**src/rtl/partial_product_stage_if.sv**
```systemverilog
// Operand, adder-tree and product signals of the partial-product stage.
// The slave modport is the stage's view; master is the surrounding datapath.
interface partial_product_stage_if #(
    parameter int EXPONENT   = 4,
    parameter int A_WIDTH    = 16,
    parameter int DATA_WIDTH = 32
);
    localparam int N = 2 ** EXPONENT;

    logic                         in_valid;
    logic                         in_ready;
    logic [A_WIDTH-1:0]           in_a;
    logic [N-1:0]                 in_b;
    logic [N-1:0][DATA_WIDTH-1:0] pp_bus;
    logic [DATA_WIDTH-1:0]        sum_in;
    logic                         out_valid;
    logic                         out_ready;
    logic [DATA_WIDTH-1:0]        out_product;
    logic                         busy;

    modport master (
        output in_valid, in_a, in_b, sum_in, out_ready,
        input  in_ready, pp_bus, out_valid, out_product, busy
    );

    modport slave (
        input  in_valid, in_a, in_b, sum_in, out_ready,
        output in_ready, pp_bus, out_valid, out_product, busy
    );
endinterface

```
**src/rtl/partial_product_stage.sv**
```systemverilog
// Partial-product feeder for the multiplier adder tree. Registers the shifted
// partial products, waits SETTLE_CYCLES extra cycles for the combinational
// tree, then captures its sum and holds it until downstream takes it.
//
// state  | meaning
// -------+------------------------------------------------------------
// IDLE   | ready for an operand pair
// SETTLE | pp_bus driven, down-counter running until the tree settles
// HOLD   | product captured, waiting for out_ready
module partial_product_stage #(
    parameter int EXPONENT      = 4,
    parameter int A_WIDTH       = 16,
    parameter int DATA_WIDTH    = 32,
    parameter int SETTLE_CYCLES = 1
) (
    input  logic                    clk,
    input  logic                    rst_n,
    partial_product_stage_if.slave  bus
);
    localparam int N = 2 ** EXPONENT;

    typedef enum logic [1:0] {
        IDLE   = 2'd0,
        SETTLE = 2'd1,
        HOLD   = 2'd2
    } state_t;

    state_t                       state_q;
    state_t                       state_d;
    logic [7:0]                   cnt_q;
    logic [N-1:0][DATA_WIDTH-1:0] pp_q;
    logic [N-1:0][DATA_WIDTH-1:0] pp_d;
    logic [DATA_WIDTH-1:0]        prod_q;
    logic                         accept;
    logic                         settled;

    assign accept  = (state_q == IDLE) && bus.in_valid;
    assign settled = (state_q == SETTLE) && (cnt_q == 8'd0);

    // State register
    always_ff @(posedge clk or negedge rst_n) begin
        if (!rst_n) begin
            state_q <= IDLE;
        end else begin
            state_q <= state_d;
        end
    end

    // Next-state decode
    always_comb begin
        state_d = state_q;
        case (state_q)
            IDLE:    if (bus.in_valid)  state_d = SETTLE;
            SETTLE:  if (cnt_q == 8'd0) state_d = HOLD;
            HOLD:    if (bus.out_ready) state_d = IDLE;
            default: state_d = IDLE;
        endcase
    end

    // Settle timer: loaded on accept, counts down to terminal count zero
    always_ff @(posedge clk or negedge rst_n) begin
        if (!rst_n) begin
            cnt_q <= 8'd0;
        end else if (accept) begin
            cnt_q <= 8'(SETTLE_CYCLES);
        end else if ((state_q == SETTLE) && (cnt_q != 8'd0)) begin
            cnt_q <= cnt_q - 8'd1;
        end
    end

    // Shifted partial products; bits pushed past DATA_WIDTH fall off
    always_comb begin
        pp_d = '0;
        for (int i = 0; i < N; i++) begin
            pp_d[i] = bus.in_b[i] ? (DATA_WIDTH'(bus.in_a) << i) : '0;
        end
    end

    // Partial-product register, stable for the whole transaction
    always_ff @(posedge clk or negedge rst_n) begin
        if (!rst_n) begin
            pp_q <= '0;
        end else if (accept) begin
            pp_q <= pp_d;
        end
    end

    // Product capture once the tree has had its settle time
    always_ff @(posedge clk or negedge rst_n) begin
        if (!rst_n) begin
            prod_q <= '0;
        end else if (settled) begin
            prod_q <= bus.sum_in;
        end
    end

    assign bus.pp_bus      = pp_q;
    assign bus.out_product = prod_q;
    assign bus.in_ready    = (state_q == IDLE);
    assign bus.out_valid   = (state_q == HOLD);
    assign bus.busy        = (state_q != IDLE);
endmodule

```
**src/flat_wrapper.sv**
```systemverilog
// flat-port wrapper written by rule: the top's interface ports become plain ports
module partial_product_stage_flat 
#(
    parameter int EXPONENT      = 4,
    parameter int A_WIDTH       = 16,
    parameter int DATA_WIDTH    = 32,
    parameter int SETTLE_CYCLES = 1
)
  (clk, rst_n, bus_in_valid, bus_in_a, bus_in_b, bus_sum_in, bus_out_ready, bus_in_ready, bus_pp_bus, bus_out_valid, bus_out_product, bus_busy);
  partial_product_stage_if #(.EXPONENT(EXPONENT), .A_WIDTH(A_WIDTH), .DATA_WIDTH(DATA_WIDTH)) bus_i ();
  input  logic clk;
  input  logic rst_n;
  input wire logic [$bits(bus_i.in_valid)-1:0] bus_in_valid;
  input wire logic [$bits(bus_i.in_a)-1:0] bus_in_a;
  input wire logic [$bits(bus_i.in_b)-1:0] bus_in_b;
  input wire logic [$bits(bus_i.sum_in)-1:0] bus_sum_in;
  input wire logic [$bits(bus_i.out_ready)-1:0] bus_out_ready;
  output wire logic [$bits(bus_i.in_ready)-1:0] bus_in_ready;
  output wire logic [$bits(bus_i.pp_bus)-1:0] bus_pp_bus;
  output wire logic [$bits(bus_i.out_valid)-1:0] bus_out_valid;
  output wire logic [$bits(bus_i.out_product)-1:0] bus_out_product;
  output wire logic [$bits(bus_i.busy)-1:0] bus_busy;
  assign bus_i.in_valid = bus_in_valid;
  assign bus_i.in_a = bus_in_a;
  assign bus_i.in_b = bus_in_b;
  assign bus_i.sum_in = bus_sum_in;
  assign bus_i.out_ready = bus_out_ready;
  assign bus_in_ready = bus_i.in_ready;
  assign bus_pp_bus = bus_i.pp_bus;
  assign bus_out_valid = bus_i.out_valid;
  assign bus_out_product = bus_i.out_product;
  assign bus_busy = bus_i.busy;
  partial_product_stage #(.EXPONENT(EXPONENT), .A_WIDTH(A_WIDTH), .DATA_WIDTH(DATA_WIDTH), .SETTLE_CYCLES(SETTLE_CYCLES)) u_core (.clk(clk), .rst_n(rst_n), .bus(bus_i));
endmodule
```
**config.mk**
```make
export PLATFORM = ihp-sg13g2
export DESIGN_NAME = partial_product_stage_flat
export DESIGN_NICKNAME = d
export VERILOG_FILES = /design/src/rtl/partial_product_stage_if.sv /design/src/rtl/partial_product_stage.sv /design/src/flat_wrapper.sv
export SDC_FILE = /design/constraint.sdc
export NUM_CORES = 1
export LEC_CHECK = 0
export ABC_AREA = 0
export BUFFER_PORTS_ARGS = -buffer_cell sg13g2_buf_4
export CAP_MARGIN = 20
export CORE_MARGIN = 24
export CORE_UTILIZATION = 45
export CTS_CLUSTER_DIAMETER = 150
export CTS_CLUSTER_SIZE = 4
export DETAILED_ROUTE_END_ITERATION = 16
export MAX_ROUTING_LAYER = Metal4
export PLACE_DENSITY_LB_ADDON = 0.05
export SYNTH_ARGS = -nofsm -noshare
export SYNTH_HDL_FRONTEND = slang
export SYNTH_SLANG_ARGS = --single-unit
export TNS_END_PERCENT = 5
```
**constraint.sdc**
```tcl
create_clock -name clk -period 3.38 [get_ports clk]
set_clock_uncertainty 0.15 [all_clocks]
set_input_delay 0.676 -clock clk [delete_from_list [all_inputs] [get_ports clk]]
set_output_delay 0.676 -clock clk [all_outputs]
set_load 0.005 [all_outputs]
```
Word level (Yosys, flattened, before mapping)
Cells that the tools add are included.
Storage, ports and cells
  register bits: 554
  bits in latches: 0
  bits in writable memories: 0
  ROM bits: 0
  bits of input ports: 68
  output and inout port bits: 547
  word-level logic and storage cells: 56
  memories: 0
Cells by class
  $add $sub $neg: 1
  $mul: 0
  div/mod/pow operators: 0
  order comparisons: 0
  eq/ne operators: 5
  shifts and indexed selects: 0
  muxes and demuxes: 22
  bitwise logic cells: 0
  reduce and logical (&&, ||, !) cells: 9
Operators by type and width (count)
  $mux W31: 1
  $mux W30: 1
  $mux W29: 1
  $mux W28: 1
  $mux W27: 1
  $mux W26: 1
  $mux W25: 1
  $mux W24: 1
  $mux W23: 1
  $mux W22: 1
  $mux W21: 1
  $mux W20: 1
  $mux W19: 1
  $mux W18: 1
  $mux W17: 1
  $mux W16: 1
  $mux W8: 2
  $logic_not A8 Y1: 1
  $reduce_bool A8 Y1: 1
  $sub A8 B1 Y8 const B: 1
  $mux W2: 3
  $pmux W2 S3: 1
  $ne A2 B2 Y1 const B: 2
  $reduce_bool A2 Y1: 2
  6 further kinds: 8

Depth between registers and ports, before layout
Gate-level depths: netlist (run 1).
  depth in word-level cells: 4
  gate-level depth with buffers: 8
  gate-level depth less buffers: 4

Worst setup path before layout (run 1)
No wires, ideal clock.
  path type: input port to flip-flop
  start point: input bus_in_valid
  end point: register u_core.pp_q, in the netlist u_core.bus.pp_bus[33]
  library setup time: 0.128 ns
  data arrival time: 1.193 ns
  data required time: 3.102 ns
  slack: 1.909 ns
  cell stages on the path: 7
  path buffers: 4
  cell sequence: and2_1 -> buf_2 -> buf_8 -> buf_8 -> buf_8 -> nand3_1 -> o21ai_1
On the way
  cells in the longest elaborated chain, start to end: 1
RTL lines
  start: declaration: RTL line flat_wrapper.sv:13  | input wire logic [$bits(bus_i.in_valid)-1:0] bus_in_valid;
  $logic_and A1 B1 Y1: RTL line partial_product_stage.sv:37  | assign accept = (state_q == IDLE) && bus.in_valid;
  end signal: assignment: RTL line partial_product_stage.sv:84  | pp_q <= pp_d;
  end: declaration: RTL line partial_product_stage.sv:31  | logic [N-1:0][DATA_WIDTH-1:0] pp_q;
Every way passes these cells.
A chain may end at the register's enable or synchronous reset.

Final worst setup path (run 1)
  start point: register u_core.state_q[0]
  end point: register u_core.pp_q, in the netlist u_core.bus.pp_bus[242]
On the way
  cells in the longest elaborated chain, start to end: 2
RTL lines
  start: declaration: RTL line partial_product_stage.sv:28  | state_t state_q;
  start signal: assignment: RTL line partial_product_stage.sv:45  | state_q <= state_d;
  $logic_not A2 Y1: RTL line partial_product_stage.sv:37
  $logic_and A1 B1 Y1: RTL line partial_product_stage.sv:37
Every way passes these cells.

==> qor_table.md, run 1 <==
| Step | Metric | Reported |
|---|---|---|
| place | Area of placed instances | 30180 µm² |
| finish | Nets | 2120 |
| clock tree | Clk slew on worst S/H paths | 0.02 ns |
| yosys | Synth Instances | 1528 |
| clock tree | Buffer depth of the longest clock path | 3 |
| power | PwrDens | 497.1 nW/µm² |
| worst setup path | CP Max Fanout | 8 |
| die | Die W | 283.1 µm |
| outcome | Run status | finished, violations left |
| route | Detailed-router iteration count before antenna repair | 4 |
| place | Number of I/O port buffers | 358 |
| die | Placeable Area | 54120 µm² |
| worst setup path | Type of element launching the critical path | register |
| finish | Final antenna diode count | 0 |
| yosys | Number of distinct library cell variants in the gate-level netlist after synthesis | 26 |
| yosys | Synthesis-stage register bit count | 298 |
| global route | Remaining global-route overflow | 0 |
| finish | Most frequent cells in the layout | 358 x buf_4, 298 x dfrbpq_1, 263 x o21ai_1 |
| worst setup path | Kind of end point of the critical path | register |
| route | Number of vias per cell | 5.320 |
| finish | Synth-to-Final Area Change | 38.92% |
| worst setup path | Kind of cell adding the most delay to the critical path | buffers and inverters |
| worst setup path | Library cell contributing the largest single delay on the critical path | and2_1 |
| global route | Global Route Usage Sum | 15.67% |
| clock tree | Clock tree from TritonCTS | done |
| route | DRC violations left | 0 |
| worst setup path | CP Cell Sequence | nor2_2, and2_1, buf_2, buf_1, buf_1, buf_1, buf_1, o21ai_1 |
| route | Total via count in the routed design | 10940 |
| timing | Maximum clock rate | 550.2 MHz |
| die | Die area | 80160 µm² |
| yosys | Yosys warnings | 1 |
| global route | Number of global-route vias before repair | 11700 |
| route | Metal4 Routed Length | 522 µm |
| die | Die height | 283.1 µm |
| timing | Remaining max-slew budget at the tightest pin | 85.12% |
| timing | Max-slew violations | 0 |
| power | VDD IR-drop max | 0.007673 V |
| route | DRT Metal2 WL | 35.24 mm |
| route | Number of nets still failing antenna checks after routing | 0 |
| worst setup path | Buffer and inverter count on the worst path | 5 |
| die | FP Rows | 61 |
| flow run | Max cap viols | 0 |
| clock tree | Hold bufs inserted after CTS | 0 |
| die | Total number of tap cells | 0 |
| die | Count of boundary I/O pins | 615 |
| yosys | Cell area after synthesis | 24880 µm² |
| timing | Final count of hold timing violations | 0 |
| clock tree | Count of H-tree levels built during CTS | 4 |
| global route | First-pass GRT wire length | 100.6 mm |
| worst setup path | Cell repeated most along the worst path | buf_1 |
| outcome | Failing checks | max-fanout violations |
| route | WL Metal3 | 35.92 mm |
| place | GP Congestion | 0.7947 |
| timing | Worst-Margin Slew | 0.3730 ns |
| die | Starting Density | 45.97% |
| finish | Most common library cell in the layout ignoring fill and taps | buf_4 |
| timing | Number of max-fanout violations in the final report | 1 |
| route | Routed length per placed instance | 34.87 µm |
| yosys | Combinational family with the most area after synthesis | buffers and inverters |
| timing | Final worst-path cycle share | 53.77% |
| route | Overall routed net length | 71.69 mm |
| route | Iter 0 DRT Violations | 515 |
| timing | Setup repair after global routing missed its margin | no |
| timing | Final setup viols | 0 |
| worst setup path | Setup CP Type | reg -> reg |
| finish | Final core area utilization | 63.86% |
| clock tree | Clk Tree Root Cell | buf_8 |
| yosys | Share of synthesized area occupied by flip-flops and latches | 58.68% |
| finish | Fraction of layout cells with a size suffix above 1 | 22.81% |
| clock tree | Cells resized by post-CTS repair | 0 |
| worst setup path | WP data required | 3.50 ns |
| timing | Minimum clock period after layout | 1.818 ns |
| yosys | Portion of netlist area occupied by mux cells | 2.407% |
| timing | Final TNS setup | 0 ns |
| yosys | Xor and xnor fraction of the mapped netlist area | 0% |
| power | Pwr Total | 17180 µW |
| global route | Maximum number of pins on one net before global-route repair | 17 |
| yosys | Area fraction in and, or, nand and nor cells after synthesis | 10.60% |
| global route | Number of antenna violations at the first check in global routing | 0 |
| worst setup path | Delay contributed by the slowest stage of the critical path | 0.24 ns |
| timing | Post-route worst hold slack | 0.1455 ns |
| finish | Design Area, Final | 34560 µm² |
| yosys | Post-synthesis compound-gate area fraction | 9.664% |
| yosys | Average instance area after synthesis | 16.28 µm² |
| clock tree | Worst-Skew Late Latency | 0.39 ns |
| clock tree | Setup bufs post-CTS | 0 |
| power | Leakage Power | 1.536 µW |
| clock tree | Number of sinks handled by clock tree synthesis | 298 |
| worst setup path | Arrival time reported for the critical path endpoint | 1.93 ns |
| worst hold path | Type of the most critical hold path | reg -> reg |
| clock tree | Inserted Clock Buffers | 92 |
| place | Estimated wirelength of the detail-placed design | 57.50 mm |
logic make-up after synthesis:
group	count (synthesis)
buffers and inverters	643
flip-flops	298
AND/OR/NAND/NOR	288
AO/OA/AOI/OAI	265
multiplexers	33
other	1
per-layer routing:
layer   vias to the layer above  global-route usage [%]  part of all wire, %
Metal5                        -                       -                    0
Metal4                        0                 0.01594                 0.73
Metal3                      112                   20.65                   50
Metal2                     5135                   25.03                   49
Metal1                     5690                       -                    -
per-stage QoR:
step | instances | setup WS, ns
after floorplan | 1783 | 1.909
after global placement | 1958 | 1.220
after detailed placement | 1958 | 1.194
after CTS | 2056 | 1.566
after global routing | 2056 | 1.425
final | 2056 | 1.562
layout make-up:
| class | instances | area, µm² |
|---|---|---|
| multi-input cells | 586 | 5641 |
| clock inverters | 1 | 7.258 |
| inverters | 259 | 1410 |
| clock buffers | 97 | 4378 |
| tie cells | 256 | 1858 |
| flip-flops and latches | 298 | 14600 |
| fillers | 2595 | 19560 |
| repair buffers | 559 | 6668 |
worst register-to-register path: stages (launching register included):
cell,delay (ns)
dfrbpq_1,0.20
nor2_2,0.13
and2_1,0.24
buf_2,0.19
buf_1,0.15
buf_1,0.17
buf_1,0.17
buf_1,0.20
o21ai_1,0.09
state kept, by name (all words and copies together), names as in the netlist:
name                    count
u_core.cnt_q                8
u_core.bus.pp_bus         256
u_core.bus.out_product     32
u_core.state_q              2
path summary, 6_finish.rpt:
kind,startpoint,to,slack (ns),cells past startpoint
setup / recovery,u_core.state_q[0],u_core.bus.pp_bus[242],1.56,8
hold / removal,u_core.bus.pp_bus[34],u_core.bus.pp_bus[34],0.15,2
setup reg to reg,u_core.state_q[0],u_core.bus.pp_bus[242],1.56,8
hold reg to reg,u_core.bus.pp_bus[34],u_core.bus.pp_bus[34],0.15,2
max in group asynchronous,rst_n,u_core.bus.pp_bus[495],1.74,5
min in group asynchronous,rst_n,u_core.bus.pp_bus[231],0.47,2
power breakdown:
| part | internal, µW | switching [µW] |
|---|---|---|
| clock | 4130 | 1450 |
| combinational | 2160 | 1800 |
| sequential | 6970 | 672 |
synthesized netlist by cell type (all sizes together):
cell / number / area share [%]
tielo: 1 / 0.029
a21oi: 2 / 0.073
mux2: 33 / 2.4
or4: 1 / 0.058
nor2: 4 / 0.15
dfrbpq: 298 / 59
nor2b: 2 / 0.088
or3: 1 / 0.051
nand2: 7 / 0.20
nand3b: 1 / 0.051
nand3: 261 / 9.5
nand2b: 4 / 0.17
o21ai: 263 / 9.6
inv: 259 / 5.7
nor4: 1 / 0.044
and2: 1 / 0.036
buf: 384 / 13
nor3: 5 / 0.24
No activity file was read; power rests on OpenSTA's default activity.
==> inputs of run 2 (changes only) <==
Settings changed: ABC_AREA 0 to 1.
Clock period 3.38 ns to 1.5 ns, I/O delays scaled along.
==> qor_table.md, run 2 <==
| Step | Metric | Reported | Delta |
|---|---|---|---|
| yosys | Xor and xnor fraction of the mapped netlist area | 0.3500% | +0.35 points |
| timing | Smallest setup slack after layout | 0.09010 ns | -1.472 ns |
| yosys | Largest area contributor in the netlist | dfrbpq_1 |  |
| worst hold path | Worst Hold Path Cells | 4 | +2 |
| yosys | Combinational family with the most area after synthesis | buffers and inverters |  |
| worst setup path | CP Cell Sequence | nor2_2, nand2_2, inv_1, buf_8, buf_4, buf_1, buf_1, nand3_1, o21ai_1 |  |
| clock tree | Inserted Clock Buffers | 92 | unchanged |
| yosys | Proportion of netlist area held by the largest area contributor | 58.66% | about the same |
| clock tree | Count of H-tree levels built during CTS | 4 | unchanged |
| timing | Setup repair after global routing missed its margin | yes |  |
| yosys | Number of distinct library cell variants in the gate-level netlist after synthesis | 19 | -27% |
| worst setup path | Register-to-register path setup slack | 0.09 ns | -1.47 ns |
| route | Total via count in the routed design | 11790 | +7.8% |
| worst setup path | Cell repeated most along the worst path | buf_1 |  |
| route | Detailed-router iteration count before antenna repair | 4 | unchanged |
| global route | First-pass GRT wire length | 106.9 mm | +6.3% |
| global route | Number of global-route vias before repair | 12870 | +10% |
| yosys | Synth Flop Type | dfrbpq_1 |  |
| place | Estimated wirelength of the detail-placed design | 59.75 mm | +3.9% |
| timing | Minimum clock period after layout | 1.410 ns | -0.4077 ns |
| worst hold path | Type of the most critical hold path | in -> reg |  |
| outcome | Failing checks | max-fanout violations |  |
| yosys | Largest cells by area after synthesis | dfrbpq_1 59%, nand3_1 11%, buf_1 9.4%, o21ai_1 9.3%, inv_1 5.8% |  |
| finish | Design Area, Final | 36790 µm² | +6.5% |
| route | Number of nets still failing antenna checks after routing | 0 | unchanged |
| yosys | Share of synthesized area occupied by flip-flops and latches | 58.66% | about the same |
| clock tree | Clk slew on worst S/H paths | 0.02 ns | about the same |
| finish | Fraction of layout cells with a size suffix above 1 | 24.55% | +1.7 points |
| worst setup path | Kind of cell adding the most delay to the critical path | buffers and inverters |  |
| worst setup path | Reg-to-Reg Start | u_core.state_q[0] |  |
| worst setup path | Endpoint of the worst register-to-register path | u_core.bus.pp_bus[200] |  |
| yosys | Average instance area after synthesis | 15.47 µm² | -5.0% |
| power | VDD IR-drop max | 0.04538 V | +490% |
| worst setup path | CP Max Fanout | 8 | unchanged |
| finish | Nets | 2321 | +9.5% |
| timing | Number of max-fanout violations in the final report | 1 | unchanged |
| die | Die height | 283.2 µm | about the same |
| finish | Synth-to-Final Area Change | 47.83% |  |
| die | Count of boundary I/O pins | 615 | unchanged |
| worst setup path | WP data required | 1.60 ns | -1.90 ns |
| finish | Most common library cell in the layout ignoring fill and taps | buf_4 |  |
| worst setup path | Type of element launching the critical path | register |  |
| timing | Final worst-path cycle share | 93.99% | +40 points |
| clock tree | Buffer depth of the longest clock path | 3 | unchanged |
| place | Area of placed instances | 31400 µm² | +4.1% |
| clock tree | Clock tree from TritonCTS | done |  |
| timing | Worst-Margin Slew | 0.2913 ns | -0.08172 ns |
| yosys | Post-synthesis compound-gate area fraction | 9.332% | -0.33 points |
| worst setup path | Launching instance or port of the critical path | u_core.state_q[0] |  |
| worst setup path | Worst reg-to-reg path cell count | 9 | +1 |
| route | Iter 0 DRT Violations | 577 | +12% |
| route | Routed length per placed instance | 33.22 µm | -4.7% |
| worst setup path | Library cell contributing the largest single delay on the critical path | buf_1 |  |
| global route | Maximum number of pins on one net before global-route repair | 17 | unchanged |
| place | Number of I/O port buffers | 358 | unchanged |
| global route | Number of antenna violations at the first check in global routing | 0 | unchanged |
| timing | Final setup viols | 0 | unchanged |
| power | PwrDens | 1088 nW/µm² | +120% |
| die | FP Rows | 61 | unchanged |
| yosys | Most frequent cell after synthesis | buf_1 |  |
| yosys | Portion of netlist area occupied by mux cells | 0% | -2.4 points |
| die | Starting Density | 45.98% | about the same |
| worst setup path | Buffer and inverter count on the worst path | 5 | unchanged |
| worst setup path | Delay contributed by the slowest stage of the critical path | 0.20 ns | -0.04 ns |
| yosys | Leading cell types by count after synthesis | 324 x buf_1, 298 x dfrbpq_1, 298 x nand3_1, 266 x inv_1, 256 x o21ai_1 |  |
| clock tree | Worst-Skew Late Latency | 0.39 ns | about the same |
| global route | Global Route Usage Sum | 16.43% | +0.77 points |
| clock tree | Clk Tree Root Cell | buf_8 |  |
| worst hold path | Worst Hold Path EP | u_core.bus.pp_bus[367] |  |
| worst setup path | Kind of end point of the critical path | register |  |
| clock tree | Number of sinks handled by clock tree synthesis | 298 | unchanged |
| timing | Remaining max-slew budget at the tightest pin | 88.38% | +3.3 points |
| route | DRC violations left | 0 | unchanged |
| die | Total number of tap cells | 0 | unchanged |
| timing | Max-slew violations | 0 | unchanged |
| route | Overall routed net length | 74.98 mm | +4.6% |
| outcome | Run status | finished, violations left |  |
| global route | Remaining global-route overflow | 0 | unchanged |
| flow run | Max cap viols | 0 | unchanged |
| place | GP Congestion | 0.7705 | -3.0% |
| worst hold path | Source of the worst hold timing path | bus_in_b[11] |  |
| finish | Flip-flop count of the largest register after layout | 256 | unchanged |
| yosys | Cell area after synthesis | 24890 µm² | about the same |
| die | Die area | 80180 µm² | about the same |
| route | Number of vias per cell | 5.225 | -1.8% |
| yosys | Area fraction in and, or, nand and nor cells after synthesis | 13.71% | +3.1 points |
| die | Placeable Area | 54120 µm² | unchanged |
| timing | Final count of hold timing violations | 0 | unchanged |
| worst setup path | Setup CP Type | reg -> reg |  |
| worst setup path | Critical Path Stages | 9 | +1 |
| yosys | Synthesis-stage register bit count | 298 | unchanged |
| timing | Maximum clock rate | 709.3 MHz | +29% |
| finish | Most frequent cells in the layout | 370 x buf_4, 298 x nand3_1, 298 x dfrbpq_1 |  |
| finish | Final antenna diode count | 0 | unchanged |
| yosys | Yosys warnings | 1 | unchanged |
| power | Leakage Power | 1.453 µW | -5.4% |
| worst setup path | Arrival time reported for the critical path endpoint | 1.51 ns | -0.42 ns |
| yosys | Synth Instances | 1609 | +5.3% |
| die | Die W | 283.2 µm | about the same |
| place | Post-placement worst setup slack | -0.009465 ns | -1.204 ns |
[run 2: changes by cell type after synthesis, sizes merged, moves of 2 or more]
cell | before | now
xnor2 | 0 | 6
buf | 384 | 388
nor3 | 5 | 3
inv | 259 | 268
nand2 | 7 | 84
mux2 | 33 | 0
nand2b | 4 | 1
o21ai | 263 | 256
a21oi | 2 | 0
nand3 | 261 | 298
[run 2: power by group]
part,internal [µW],total (µW),switching (µW)
Clock,9300,12600,3300
Sequential,16200,18000,1800
Combinational,5350,9470,4130
Total,30800,40000,9220
[run 2: worst register-to-register path, stage by stage (launching register included)]
cell      delay, ns
dfrbpq_1       0.19
nor2_2         0.08
nand2_2        0.06
inv_1          0.06
buf_8          0.11
buf_4          0.10
buf_1          0.16
buf_1          0.20
nand3_1        0.11
o21ai_1        0.06
[run 2: worst max path at each step]
stage | endpoint
finish | u_core.bus.pp_bus[200]
global route | u_core.bus.out_product[8]
CTS | u_core.bus.pp_bus[8]
detailed placement | u_core.bus.pp_bus[302]
global placement | u_core.bus.out_product[4]
floorplan | u_core.bus.out_product[10]
[run 2: cells by family (layout without fill, tap and decap cells)]
kind of cell | after synthesis | after routing
buffers and inverters | 656 | 1049
AND/OR/NAND/NOR | 392 | 392
flip-flops | 298 | 298
AO/OA/AOI/OAI | 256 | 256
XOR/XNOR | 6 | 6
other | 1 | 256
[run 2: what timing repair did]
action,in CTS,in global routing
hold endpoints to repair,119,0
hold buffers,60,0
setup buffers,0,4
setup endpoints to repair,0,54
gates resized for setup,0,5
[run 2: through the flow]
step	hold slack (ns)	TNS [ns]	util [%]	instances	total power [µW]
final	0.09910	0	67.98	2257	40030
after CTS	0.06001	0	67.93	2254	40140
after detailed placement	0.1305	-0.02294	58.01	2096	27350
after floorplan	0.1196	0	-	1864	20530
after global routing	0.08151	-0.02052	67.98	2257	41680
after global placement	0.1310	0	57.96	2092	27200
[run 2: area by class of cell]
class,count,area (µm²)
clock buffer,97,4378
clock inverter,1,7.258
fill,2412,17330
inverter,268,1462
multi-input combinational,654,5824
sequential,298,14600
tie,256,1858
timing repair buffer,683,8662
[run 2: layer usage]
metal,global-route usage [%],wire [µm],share of wire [%],vias to the layer above
Metal1,-,-,-,6141
Metal2,27.46,38240,51,5502
Metal3,20.65,35690,48,149
Metal4,0.09563,1047,1.4,0
Metal5,-,0,0,-
==> inputs of run 3 (changes only) <==
Clock period 1.5 ns to 1.4 ns, I/O delays scaled along.
==> qor_table.md, run 3 (same netlist as run 2, synthesis figures left out) <==
| Step | Metric | Reported | Delta |
|---|---|---|---|
| global route | Maximum number of pins on one net before global-route repair | 17 | unchanged |
| timing | Setup repair after global routing missed its margin | yes |  |
| timing | Number of max-fanout violations in the final report | 1 | unchanged |
| flow run | Max cap viols | 0 | unchanged |
| outcome | Failing checks | max-fanout violations |  |
| timing | Final TNS setup | 0 ns | unchanged |
| finish | Synth-to-Final Area Change | 48.95% |  |
| clock tree | Buffer depth of the longest clock path | 3 | unchanged |
| power | Switching share of power | 23.03% | about the same |
| route | DRC violations left | 0 | unchanged |
| worst setup path | Delay contributed by the slowest stage of the critical path | 0.18 ns | -0.02 ns |
| place | GP Congestion | 0.7592 | -1.5% |
| global route | GR Util Metal3 | 20.34% | -0.31 points |
| timing | Max-slew violations | 0 | unchanged |
| place | Number of I/O port buffers | 358 | unchanged |
| worst setup path | Kind of end point of the critical path | register |  |
| die | Die area | 80180 µm² | unchanged |
| outcome | Run status | finished, violations left |  |
| clock tree | Clk slew on worst S/H paths | 0.02 ns | about the same |
| route | Routed length per placed instance | 33.20 µm | about the same |
| timing | Maximum clock rate | 748.7 MHz | +5.6% |
| finish | Fin cells | 2278 | +0.93% |
| worst setup path | Type of element launching the critical path | register |  |
| clock tree | Worst-Skew Late Latency | 0.39 ns | about the same |
| finish | Flip-flop count of the largest register after layout | 256 | unchanged |
| global route | Global Route Usage Sum | 16.49% | +0.054 points |
| power | Relative contribution of the clock network to total power | 31.4% | about the same |
| power | Leakage Power | 1.421 µW | -2.3% |
| worst setup path | Reg-to-Reg Start | u_core.cnt_q[1] |  |
| finish | Nets | 2342 | +0.90% |
| global route | Most heavily used metal layer in global routing | Metal2 |  |
| clock tree | Count of H-tree levels built during CTS | 4 | unchanged |
| finish | Final antenna diode count | 0 | unchanged |
| global route | Metal2 Resource Use GR | 27.98% | +0.52 points |
| finish | Multi-input logic area | 5831 µm² | +0.12% |
| clock tree | Number of sinks handled by clock tree synthesis | 298 | unchanged |
| route | Detailed-router iteration count before antenna repair | 5 | +1 |
| power | Fraction of power consumed by sequential logic | 44.6% | -0.3 points |
| worst setup path | CP Max Fanout | 7 | -1 |
| power | Pwr Total | 43090 µW | +7.6% |
| die | Placeable Area | 54120 µm² | unchanged |
| worst setup path | CP Cell Sequence | nor2_2, nand3_1, nor2b_2, nand3_1, inv_2, nand2_2, buf_1, buf_2, nand2_1, nand2_1 |  |
| finish | Fraction of layout cells with a size suffix above 1 | 24.93% | +0.39 points |
| worst setup path | Buffer and inverter count on the worst path | 3 | -2 |
| global route | Routing usage on Metal4 | 0.1434% | +0.048 points |
| clock tree | Clk Tree Root Cell | buf_8 |  |
| timing | Final worst-path cycle share | 95.40% | +1.4 points |
| worst setup path | Library cell contributing the largest single delay on the critical path | dfrbpq_2 |  |
| route | Number of nets still failing antenna checks after routing | 0 | unchanged |
| clock tree | Inserted Clock Buffers | 92 | unchanged |
| worst hold path | Type of the most critical hold path | in -> reg |  |
| power | Internal | 33170 µW | +7.6% |
| route | Iter 0 DRT Violations | 635 | +10% |
| power | Logic pwr share | 24.0% | +0.3 points |
| timing | Remaining max-slew budget at the tightest pin | 90.67% | +2.3 points |
| power | Power spent charging and discharging nets | 9925 µW | +7.6% |
| route | Number of vias per cell | 5.273 | +0.94% |
| timing | Post-route worst hold slack | 0.08651 ns | -0.01259 ns |
| global route | Number of global-route vias before repair | 12650 | -1.7% |
| finish | Design Area, Final | 37070 µm² | +0.75% |
| die | Die W | 283.2 µm | unchanged |
| finish | Most frequent cells in the layout | 375 x buf_4, 298 x nand3_1, 296 x dfrbpq_1 |  |
| clock tree | Clock tree from TritonCTS | done |  |
| finish | Filler Cell Count | 2487 | +3.1% |
| worst setup path | Launching instance or port of the critical path | u_core.cnt_q[1] |  |
| global route | First-pass GRT wire length | 106.7 mm | -0.19% |
| timing | Worst-Margin Slew | 0.2338 ns | -0.05745 ns |
| place | Area of placed instances | 31550 µm² | +0.47% |
| die | Total number of tap cells | 0 | unchanged |
| power | VDD IR-drop max | 0.02647 V | -42% |
| global route | Number of antenna violations at the first check in global routing | 0 | unchanged |
| finish | Sequential cell area | 14600 µm² | about the same |
| global route | Remaining global-route overflow | 0 | unchanged |
| power | PwrDens | 1163 nW/µm² | +6.8% |
| finish | Most common library cell in the layout ignoring fill and taps | buf_4 |  |
| die | Count of boundary I/O pins | 615 | unchanged |
| worst setup path | Kind of cell adding the most delay to the critical path | simple AND/OR/NAND/NOR gates |  |
| die | Starting Density | 45.98% | unchanged |
| worst setup path | WP data required | 1.53 ns | -0.07 ns |
| timing | Final setup viols | 0 | unchanged |
| place | Cell count after placement | 2110 | +0.67% |
| die | Die height | 283.2 µm | unchanged |
| route | Total via count in the routed design | 12010 | +1.9% |
| place | Estimated wirelength of the detail-placed design | 59.44 mm | -0.52% |
| worst setup path | Setup CP Type | reg -> reg |  |
| worst hold path | Source of the worst hold timing path | bus_in_b[1] |  |
| timing | Minimum clock period after layout | 1.336 ns | -0.07425 ns |
| worst setup path | Arrival time reported for the critical path endpoint | 1.46 ns | -0.05 ns |
| route | Overall routed net length | 75.64 mm | +0.87% |
| timing | Final count of hold timing violations | 0 | unchanged |
| die | FP Rows | 61 | unchanged |
[run 3: cell types whose count changed in the layout (fill, tap and decap cells not counted), moves of 2 or more]
cell           previous run  this run
buf_4                   370       375
dfrbpq_2                  0         2
buf_8                    17        23
dlygate4sd3_1            59        61
buf_1                   175       185
dfrbpq_1                298       296
[run 3: power groups by stage]
stage / logic, µW / registers (µW) / clock network (µW)
final: 10400 / 19200 / 13500
after global placement: 10000 / 19200 / 0
after global routing: 11400 / 19600 / 13900
after detailed placement: 10100 / 19200 / 0
after floorplan: 3440 / 18600 / 0
after CTS: 10300 / 19200 / 13500
[run 3: worst reg2reg max path, stage delays in order (launching register included)]
cell and delay [ns]:
dfrbpq_2 0.18, nor2_2 0.07, nand3_1 0.12, nor2b_2 0.09, nand3_1 0.13, inv_2 0.08, nand2_2 0.13, buf_1 0.11
buf_2 0.08, nand2_1 0.04, nand2_1 0.04
[run 3: metrics by stage]
| step | utilization [%] | setup WS, ns |
|---|---|---|
| after detailed placement | 58.29 | -0.1862 |
| after global routing | 68.49 | -0.05537 |
| final | 68.49 | 0.06435 |
| after CTS | 68.25 | -0.04415 |
| after floorplan | - | 0.1971 |
| after global placement | 58.23 | 0.07350 |
[run 3: worst paths after layout]
check / endpoint / slack (ns) / cells after the start
max in group asynchronous: u_core.bus.pp_bus[76] / 0.45 / 5
worst min register to register: u_core.bus.out_product[14] / 0.13 / 2
worst max-delay path: u_core.bus.out_product[31] / 0.06 / 10
worst max register to register: u_core.bus.out_product[31] / 0.06 / 10
min in group asynchronous: u_core.bus.pp_bus[335] / 0.10 / 2
worst min-delay path: u_core.bus.pp_bus[34] / 0.09 / 4
[run 3: area by class of cell]
| cell class | count | share of cell area, % |
|---|---|---|
| Timing Repair Buffer | 704 | 24.08 |
| Multi-Input combinational cell | 654 | 15.73 |
| Sequential cell | 298 | 39.39 |
| Clock inverter | 1 | 0.01958 |
| Clock buffer | 97 | 11.81 |
| Inverter | 268 | 3.950 |
| Tie cell | 256 | 5.012 |
[run 3: repair_timing]
action,in CTS,in global routing
setup endpoints to repair,40,83
setup buffers,0,10
hold buffers,61,0
pin swaps,0,3
gates resized for setup,4,16
endpoints found under the hold margin,125,0
gates cloned,0,0
[run 3: metal layers]
layer | wire length [µm] | vias to the layer above
Metal3 | 35400 | 239
Metal2 | 38610 | 5590
Metal4 | 1617 | 0
Metal5 | 0 | -
Metal1 | - | 6184
